===== src/rtl/spike_volley_encoder.sv =====
// Race-logic spike volley transmitter: latches one vector of spike times, replays it over one gamma cycle.
// Optional build macro SPIKE_ENCODE_INTENSITY_EN: fields are intensities converted to spike times at transfer.
module spike_volley_encoder #(
  parameter int NUM_INPUTS = 16,
  parameter int T_PERIOD   = 8,
  parameter int GAMMA_LEN  = 16,
  parameter int TIME_W     = 5
) (
  input  logic                         clk,
  input  logic                         rst,
  input  logic                         in_valid,
  output logic                         in_ready,
  input  logic [NUM_INPUTS*TIME_W-1:0] spike_times,
  output logic [TIME_W-1:0]            time_val,
  output logic [NUM_INPUTS-1:0]        spike_volley,
  output logic                         volley_valid,
  output logic                         gamma_done
);

  localparam logic [TIME_W-1:0] T_LIMIT = TIME_W'(T_PERIOD);
  localparam logic [TIME_W-1:0] T_LAST  = TIME_W'(GAMMA_LEN - 1);

  typedef enum logic [1:0] {IDLE, RUN, DONE} state_t;

  state_t                  state_reg;
  logic                    take;
  logic [TIME_W-1:0]       next_time;
  logic [NUM_INPUTS-1:0]   first_hits;
  logic [NUM_INPUTS-1:0]   next_hits;

  assign take      = (state_reg == IDLE) && in_ready && in_valid;
  assign next_time = time_val + TIME_W'(1);

  genvar gi;
  generate
    for (gi = 0; gi < NUM_INPUTS; gi++) begin : g_lane
      logic [TIME_W-1:0] field;
      logic [TIME_W-1:0] enc_time;
      logic [TIME_W-1:0] time_reg;

      assign field = spike_times[gi*TIME_W +: TIME_W];

`ifdef SPIKE_ENCODE_INTENSITY_EN
      localparam logic [TIME_W-1:0] T_EARLIEST = T_LIMIT - TIME_W'(1);
      // Brighter inputs fire earlier; zero intensity maps to the no-spike code.
      always_comb begin
        if (field == '0) begin
          enc_time = T_LIMIT;
        end else if (field < T_LIMIT) begin
          enc_time = T_EARLIEST - field;
        end else begin
          enc_time = '0;
        end
      end
`else
      assign enc_time = field;
`endif

      always_ff @(posedge clk) begin
        if (rst) begin
          time_reg <= '1;
        end else if (take) begin
          time_reg <= enc_time;
        end
      end

      // Volley bits are precomputed for the time step the register will present next.
      assign first_hits[gi] = (enc_time == '0);
      assign next_hits[gi]  = (time_reg == next_time) && (time_reg < T_LIMIT);
    end
  endgenerate

  always_ff @(posedge clk) begin
    if (rst) begin
      state_reg    <= IDLE;
      in_ready     <= 1'b0;
      time_val     <= '0;
      spike_volley <= '0;
      volley_valid <= 1'b0;
      gamma_done   <= 1'b0;
    end else begin
      case (state_reg)
        IDLE: begin
          gamma_done <= 1'b0;
          if (take) begin
            state_reg    <= RUN;
            in_ready     <= 1'b0;
            time_val     <= '0;
            volley_valid <= 1'b1;
            spike_volley <= first_hits;
          end else begin
            in_ready <= 1'b1;
          end
        end
        RUN: begin
          if (time_val == T_LAST) begin
            state_reg    <= DONE;
            gamma_done   <= 1'b1;
            volley_valid <= 1'b0;
            spike_volley <= '0;
            time_val     <= '0;
          end else begin
            time_val     <= next_time;
            spike_volley <= next_hits;
          end
        end
        DONE: begin
          state_reg  <= IDLE;
          gamma_done <= 1'b0;
          in_ready   <= 1'b1;
        end
        default: begin
          state_reg <= IDLE;
        end
      endcase
    end
  end

endmodule


===== config.mk =====
export PLATFORM = asap7
export DESIGN_NAME = spike_volley_encoder
export DESIGN_NICKNAME = d
export VERILOG_FILES = /design/src/rtl/spike_volley_encoder.sv
export SDC_FILE = /design/constraint.sdc
export NUM_CORES = 1
export LEC_CHECK = 0
export ABC_CLOCK_PERIOD_IN_PS = 475
export CORE_AREA = 1 1 17.1 18.9
export CORNER = WC
export CTS_CLUSTER_DIAMETER = 10
export DETAILED_ROUTE_END_ITERATION = 7
export DIE_AREA = 0 0 18.1 19.9
export DONT_BUFFER_PORTS = 1
export PLACE_DENSITY = 0.5
export SETUP_SLACK_MARGIN = 30.0
export SLEW_MARGIN = 10
export SYNTH_ARGS = -nofsm -noshare
export SYNTH_HDL_FRONTEND = slang
export SYNTH_SLANG_ARGS = --single-unit

===== constraint.sdc =====
# times in ps, capacitances in fF
create_clock -name clk -period 475 [get_ports clk]
set_input_delay 95 -clock clk [delete_from_list [all_inputs] [get_ports clk]]
set_output_delay 95 -clock clk [all_outputs]
set_load 10 [all_outputs]

==> results of run 1 <==
cells by family after synthesis:
family / count (synthesis) / synth area share, %
AND/OR/NAND/NOR: 287 / 30.8
AO/OA/AOI/OAI: 138 / 15.8
XOR/XNOR: 52 / 10.1
flip-flops: 106 / 36.8
buffers and inverters: 75 / 6.42
what timing repair did:
item | CTS | global route
setup buffers | 0 | 1
setup endpoints to repair | 2 | 1
hold endpoints to repair | 55 | 6
hold buffers | 1 | 8
per-layer routing:
layer / part of all wire [%] / vias to the layer above / GRT usage (%)
M7: 0 / - / 0
M3: 46 / 318 / 11.8
M5: 7.0 / 2 / 2.91
M6: 0 / 0 / 0
M4: 9.9 / 96 / 2.62
M1: - / 2158 / -
M2: 37 / 2923 / 13.0
layout make-up:
cell class / instances / area (um^2)
fillers: 1325 / 197
multi-input cells: 477 / 47.8
flip-flops and latches: 106 / 30.9
well taps: 132 / 3.85
repair buffers: 31 / 2.89
clock buffers: 13 / 1.75
inverters: 27 / 1.21
clock inverters: 3 / 0.219
worst max path at each step:
stage / slack, ps / end / cells past startpoint / startpoint
detailed placement: 52 / spike_volley[14] / 6 / time_val[1]
finish: 34 / time_val[0] / 3 / time_val[0]
global placement: 57 / spike_volley[2] / 5 / state_reg[0]
floorplan: 38 / spike_volley[10] / 6 / time_val[4]
global route: 18 / time_val[0] / 3 / time_val[0]
CTS: 11 / time_val[0] / 3 / time_val[0]
metrics by stage:
step	hold WS, ps	util, %	instance area [um^2]
finish	25.9	31.0	88.7
global route	15.5	31.0	88.7
CTS	0.0912	30.7	87.9
detailed placement	86.5	30.0	85.6
global placement	84.1	30.0	85.6
floorplan	82.2	-	84.1
cells in the final DEF, fill, tap and decap left out, drive strengths merged:
cell and n:
AOI211 1, AND3 18, OR2 81, OA221 1, OR3 19, NAND2 113, OAI21 1, AND5 1
OA21 34, OA211 13, BUF 44, AND4 16, AO21 84, OR4 30, INV 30, AND2 3
DFFHQN 106, XOR2 19, NAND3 1, AOI21 4, XNOR2 33, NOR2 5
worst register-to-register path, delay by kind of cell, from the launching register on:
kind	cells	stage delay [ps]
simple gates	3	142
flops	1	122
compound gates	2	107
buf+inv	1	50
report_power, final:
part           switching (mW)  internal [mW]
Combinational          0.0501         0.0397
Sequential            0.00827          0.223
Clock                  0.0691         0.0569
==> results.ini, run 1 <==
[run_status]
outcome = finished, final reports clean

[floorplanning]
design.die.area_um2 = 360
die_width_um = 18.1
floorplan.core_area_um2 = 286
start_util_pct = 29.4
placementRows = 66
chip_height_um = 19.9
boundaryPins = 107

[placement]
place_hpwl_mm = 1.28
port_buffers = 0
dp_worst_setup_slack_ps = 51.9
place_inst = 763
gp_routability_congestion = 0.562

[critical_path]
crit_path_cell_trace = BUFx12f -> INVx1 -> BUFx3
cp_data_required_time_ps = 380
crit_path_max_fanout = 26
cpMaxStageDelayCell = DFFHQNx2
cp.arrival_ps = 346
r2r_cells = 6
reg2reg_setup_slack_ps = 40
timing_worst_setup_path_type = reg2out
timing.rr.start = time_val[0]
critPathTopFamily = flip-flops
r2r-end = spike_volley[2]
critical_path.max_stage_delay_ps = 122
end_kind = primary output
path_buf_inv = 3
critical_path.startpoint_type = register

[final_layout]
insertedDiodeCount = 0
number_of_flip_flops_under_the_largest_register_name = 80
post_route_cells_drive_above_1_share_pct = 34.1
final-instance-count-excl-fill = 789
area.growth.synth_to_final_pct = 5.48
finish.net_count = 735

[clock_network]
cts_made_buffers = 9
clkSlewWorstSetupHoldPaths_ps = 47
clock-root-buffer = BUFx4
max_buffers_root_to_sink = 2
tritoncts = built
cts-htree-levels = 3
clk-insertion-delay-late_ps = 100
clkSinkCount = 106

[synthesis]
synth.yosys.warnings = 1
synthDominantAreaCellType = DFFHQNx1
syn-mean-instance-area_um2 = 0.128
yosys.cell_count.top_type = NAND2x1
yosys_register_bits = 106
syn-instance-count = 658
synthDominantCellAreaShare_pct = 36.8
yosysSeqAreaShare_pct = 36.8
async_flop_share_pct = 0
number_of_unique_standard_cell_types_used_by_synthesis = 28
synth-main-ff-cell = DFFHQNx1
synthesis.nets = 741
synth_top_cells_by_count = NAND2x1 (113), DFFHQNx1 (106), AO21x1 (84), OR2x2 (81), BUFx2 (35)
yosys-top-cells-area = DFFHQNx1 (37%), NAND2x1 (12%), AO21x1 (8.7%)
synth_area_um2 = 84.1

[grt]
grt_pass1_wl_mm = 2.74
grt_usage_pct = 6.18
number_of_global_route_vias_before_repair = 5122
grt_max_degree = 63
grt.overflow.total = 0

[route]
remaining_antenna_violation_count_after_routing = 0
drt_drc_violations_left = 0
wl_mm = 1.91
viasPerCell = 6.97
route.layer.m2.wl_um = 708
detailroute.via_count = 5497
drt_pre_antenna_iters = 4
drt_iter0_markers = 67
routed-wl-m3_um = 875
dr_wl_m4_um = 188
detail_route.wl_per_cell_um = 2.42

[min_path]
worstHoldPathCells = 2
hp-start = rst
hold_class = in2reg
holdPathEnd = g_lane[1].time_reg[3]

[timing]
setup_tns_ps = 0
post-route-period-util_pct = 92.9
grt_setup_unrepaired = true
slew_viol_final = 0
setup_viol_count_final = 0
timing_worst_slew_pin_value_ps = 202
final-hold-violation-count = 0
clock_skew_ps = 7.24
headroom_to_the_max_slew_limit_pct = 36.8
fmax_achieved_mhz = 2270
finalCriticalPeriod_ps = 441
post-route-worst-setup-slack_ps = 33.8

[job]
maxCapViolCount = 0

[pwr]
power_per_cell_area_nw_per_um2 = 5060
ir_worst_vdd_mv = 1.64
leakage_nw = 1110
totalPowerFinal_mw = 0.449

No activity file was read; power rests on OpenSTA's default activity.
==> run 2: changes to the inputs <==
--- a/config.mk
+++ b/config.mk
@@ -8,11 +8,13 @@
 export ABC_CLOCK_PERIOD_IN_PS = 475
 export CORE_AREA = 1 1 17.1 18.9
 export CORNER = WC
+export CTS_BUF_LIST = BUFx4_ASAP7_75t_R BUFx8_ASAP7_75t_R
 export CTS_CLUSTER_DIAMETER = 10
 export DETAILED_ROUTE_END_ITERATION = 7
 export DIE_AREA = 0 0 18.1 19.9
 export DONT_BUFFER_PORTS = 1
 export PLACE_DENSITY = 0.5
+export RECOVER_POWER = 50
 export SETUP_SLACK_MARGIN = 30.0
 export SLEW_MARGIN = 10
 export SYNTH_ARGS = -nofsm -noshare
==> results.ini, run 2 (synthesized netlist as in run 1, its figures left out) <==
[clock_network]
tritoncts = built
clock-root-buffer = BUFx4
cts-htree-levels = 3
clkSinkCount = 106
clk-insertion-delay-late_ps = 98
max_buffers_root_to_sink = 2
clkSlewWorstSetupHoldPaths_ps = 47
cts_made_buffers = 9

[pwr]
leakage_nw = 1100
power.share.sequential_pct = 54.0
net-switching-power_mw = 0.127
power_per_cell_area_nw_per_um2 = 4880
power_frac_comb_pct = 21.0
ir_worst_vdd_mv = 1.38
power_frac_clock_pct = 25.0
switching_share_pct = 29.5
cell_internal_pwr_mw = 0.302
totalPowerFinal_mw = 0.429

[placement]
place_inst = 763
dp_worst_setup_slack_ps = 51.9
place_hpwl_mm = 1.28
gp_routability_congestion = 0.562
port_buffers = 0
dpl-instance-area_um2 = 85.6

[final_layout]
insertedDiodeCount = 0
final_cell_area_um2 = 88.1
fillerInstances = 1321
final-seq-area_um2 = 30.9
area.growth.synth_to_final_pct = 4.75
post_route_cells_drive_above_1_share_pct = 34.0
total_area_of_multi_input_combinational_cells_um2 = 47.8
mostFrequentLayoutCells = NAND2x1 (113), DFFHQNx1 (104), AO21x1 (84)
number_of_flip_flops_under_the_largest_register_name = 80
layout_commonest_cell = NAND2x1
final-instance-count-excl-fill = 788
finish.net_count = 734

[critical_path]
cp.arrival_ps = 344
critical_path.startpoint_type = register
crit_path_cell_trace = BUFx12f -> INVx1 -> BUFx3
critical_path.max_stage_delay_ps = 122
cp_data_required_time_ps = 380
timing_worst_setup_path_type = reg2out
end_kind = primary output
crit_path_max_fanout = 26
cpMaxStageDelayCell = DFFHQNx2

[route]
detailroute.via_count = 5451
drt_pre_antenna_iters = 4
route.layer.m2.wl_um = 711
drt_iter0_markers = 80
dr_wl_m4_um = 179
routed-wl-m3_um = 873
viasPerCell = 6.92
wl_mm = 1.90
detail_route.wl_per_cell_um = 2.40
remaining_antenna_violation_count_after_routing = 0
drt_drc_violations_left = 0

[timing]
timing_worst_slew_pin_value_ps = 257
setup_tns_ps = 0
fmax_achieved_mhz = 2280
clock_skew_ps = 7.11
post-route-period-util_pct = 92.5
headroom_to_the_max_slew_limit_pct = 19.7
post-route-worst-setup-slack_ps = 35.7
final-hold-violation-count = 0
grt_setup_unrepaired = true
slew_viol_final = 0
setup_viol_count_final = 0
finalCriticalPeriod_ps = 439

[grt]
grt_pass1_wl_mm = 2.74
grt.overflow.total = 0
grt_usage_pct = 6.17
number_of_global_route_vias_before_repair = 5107
grt_max_degree = 63

[floorplanning]
die_width_um = 18.1
placementRows = 66
chip_height_um = 19.9
design.die.area_um2 = 360
boundaryPins = 107
floorplan.core_area_um2 = 286
start_util_pct = 29.4

[min_path]
hold_class = in2reg

[run_status]
outcome = finished, final reports clean

[job]
maxCapViolCount = 0

==> run 2: changes by cell type in the layout (fill, tap and decap cells not counted), sizes merged <==
cell	before	now
INV	30	32
BUF	44	41
==> run 2: worst paths after layout <==
path	start	to	slack (ps)	depth (start not counted)
setup / recovery	time_val[0]	time_val[0]	36	3
hold / removal	rst	state_reg[0]	27	2
setup reg to reg	time_val[0]	spike_volley[2]	41	6
hold reg to reg	time_val[4]	time_val[4]	88	1
==> run 2: stage by stage <==
| step | hold WS, ps | utilization [%] |
|---|---|---|
| after CTS | 0.732 | 30.6 |
| after detailed placement | 86.5 | 30.0 |
| after floorplan | 82.2 | - |
| after global placement | 84.1 | 30.0 |
| final | 26.7 | 30.8 |
| after global routing | 16.7 | 30.8 |
==> run 2: critical path: cells and delay by family, from the launching register on <==
kind                   cells  cell delay, ps
buffers and inverters      3             117
flip-flops                 1             122
==> run 2: layer usage <==
metal	track usage, %	share of wire [%]	up-vias
M5	2.88	6.9	2
M1	-	-	2156
M3	11.8	46	307
M2	13.0	38	2897
M6	0	0	0
M7	0	0	-
M4	2.62	9.4	89
==> run 2: layout make-up <==
cell class                 instances  area share, %
clock inverter                     5          0.414
inverter                          27           1.37
sequential                       106           35.1
multi-input combinational        477           54.3
clock buffer                      11           1.36
timing repair buffer              30           3.05
tap                              132           4.37
==> run 2: what timing repair did <==
action                                  CTS  global route
setup buffers                             0             1
hold buffers                              1             7
hold endpoints to repair                 54             4
cloned                                    0             0
endpoints found under the setup margin    2             1
==> run 2: power groups by stage <==
stage,clock network (mW),logic (mW),registers [mW]
after floorplan,0,0.0848,0.240
after global placement,0,0.0856,0.241
after detailed placement,0,0.0862,0.241
after CTS,0.110,0.0887,0.232
after global routing,0.115,0.0946,0.233
final,0.107,0.0902,0.232
==> run 3: changes to the inputs <==
--- a/config.mk
+++ b/config.mk
@@ -15,6 +15,7 @@
 export DONT_BUFFER_PORTS = 1
 export PLACE_DENSITY = 0.5
 export RECOVER_POWER = 50
+export REMOVE_ABC_BUFFERS = 1
 export SETUP_SLACK_MARGIN = 30.0
 export SLEW_MARGIN = 10
 export SYNTH_ARGS = -nofsm -noshare
==> results.ini, run 3 (synthesized netlist as in run 1, its figures left out) <==
[timing]
clock_skew_ps = 9.62
post-route-worst-setup-slack_ps = 35.6
fmax_achieved_mhz = 2280
slew_viol_final = 0
final-hold-violation-count = 0
timing_worst_slew_pin_value_ps = 231
headroom_to_the_max_slew_limit_pct = 27.7
grt_setup_unrepaired = true
setup_viol_count_final = 0
post-route-period-util_pct = 92.5
setup_tns_ps = 0
finalCriticalPeriod_ps = 439

[floorplanning]
boundaryPins = 107
start_util_pct = 29.4
design.die.area_um2 = 360
floorplan.core_area_um2 = 286
die_width_um = 18.1
chip_height_um = 19.9
placementRows = 66

[clock_network]
clock-root-buffer = BUFx4
cts_made_buffers = 9
tritoncts = built
clkSlewWorstSetupHoldPaths_ps = 54
max_buffers_root_to_sink = 2
clk-insertion-delay-late_ps = 104
clkSinkCount = 106
cts-htree-levels = 3

[critical_path]
cp_data_required_time_ps = 557
path_buf_inv = 2
critical_path.startpoint_type = register
cp.arrival_ps = 521
end_kind = register
crit_path_cell_trace = BUFx2 -> XNOR2x1 -> BUFx5 -> XNOR2x2 -> OA211x2 -> AND4x1 -> OA21x2
r2r_cells = 7
critical_path.max_stage_delay_ps = 106
timing_worst_setup_path_type = reg2reg
cp_num_cells = 7
critPathTopFamily = flip-flops
cpMaxStageDelayCell = DFFHQNx2
crit_path_max_fanout = 11

[final_layout]
number_of_flip_flops_under_the_largest_register_name = 80
post_route_cells_drive_above_1_share_pct = 36.0
layout_commonest_cell = NAND2x1
area.growth.synth_to_final_pct = 6.45
insertedDiodeCount = 0
fillerInstances = 1328
finish.net_count = 755
mostFrequentLayoutCells = NAND2x1 (113), DFFHQNx1 (103), AO21x1 (84)

[pwr]
cell_internal_pwr_mw = 0.299
power_per_cell_area_nw_per_um2 = 4830
power_frac_clock_pct = 25.0
ir_worst_vdd_mv = 1.43
switching_share_pct = 30.6
leakage_nw = 1120
power.share.sequential_pct = 53.5
totalPowerFinal_mw = 0.433
power_frac_comb_pct = 21.4
net-switching-power_mw = 0.133

[placement]
port_buffers = 0
dp_worst_setup_slack_ps = 21.2
gp_routability_congestion = 0.525
place_hpwl_mm = 1.32

[grt]
grt_max_degree = 71
grt_pass1_wl_mm = 2.95
grt_usage_pct = 6.84
grt.overflow.total = 0
number_of_global_route_vias_before_repair = 5343

[job]
maxCapViolCount = 0

[route]
remaining_antenna_violation_count_after_routing = 0
wl_mm = 2.04
viasPerCell = 6.91
drt_drc_violations_left = 0
detail_route.wl_per_cell_um = 2.52
drt_iter0_markers = 95
drt_pre_antenna_iters = 4
detailroute.via_count = 5592

[run_status]
outcome = finished, final reports clean

[min_path]
hold_class = in2reg
worstHoldPathCells = 2

-- run 3: cell types whose count changed in the layout (fill, tap and decap cells not counted), sizes merged --
cell / change
INV: +1
BUF: +20
-- run 3: layout make-up --
type                    instances  area [um^2]  share of cell area (%)
multi-input cells             477         47.8                    53.4
well taps                     132         3.85                    4.30
flip-flops and latches        106         31.0                    34.6
inverters                      27         1.21                    1.35
clock buffers                  10         1.02                    1.14
clock inverters                 6        0.510                   0.570
repair buffers                 51         4.18                    4.68
-- run 3: metal layers --
layer	vias to the layer above	wire length, um	GRT usage [%]
M1	2202	-	-
M2	3014	790	14.4
M3	291	938	13.1
M4	85	188	2.85
M5	0	125	3.25
M6	0	0	0
M7	-	0	0
-- run 3: final timing paths --
check | start | end | slack (ps)
worst min-delay path | spike_times[30] | g_lane[6].time_reg[0] | 22
worst max register to register | time_val[0] | spike_volley[5] | 36
worst min register to register | time_val[4] | time_val[4] | 87
worst max-delay path | time_val[0] | spike_volley[5] | 36
-- run 3: per-stage QoR --
step	instance area, um^2	utilization, %	hold WS, ps	instances
after CTS	89.1	31.2	0.396	802
after global routing	89.5	31.3	12.3	809
final	89.5	31.3	21.8	809
after floorplan	79.9	-	80.4	610
after global placement	86.0	30.1	85.2	767
after detailed placement	86.0	30.1	86.6	767
-- run 3: power groups by stage --
stage	Sequential, mW	Clock [mW]	Combinational, mW
after detailed placement	0.241	0	0.0872
after global placement	0.241	0	0.0865
final	0.232	0.108	0.0927
after floorplan	0.241	0	0.0819
after CTS	0.232	0.111	0.0930
after global routing	0.232	0.117	0.0976
-- run 3: timing repair --
action / in CTS / in global routing
setup buffers: 7 / 4
cloned: 0 / 0
setup endpoints to repair: 13 / 7
hold buffers: 12 / 3
hold endpoints to repair: 10 / 5
pin swaps: 1 / 0
resized for setup: 6 / 3
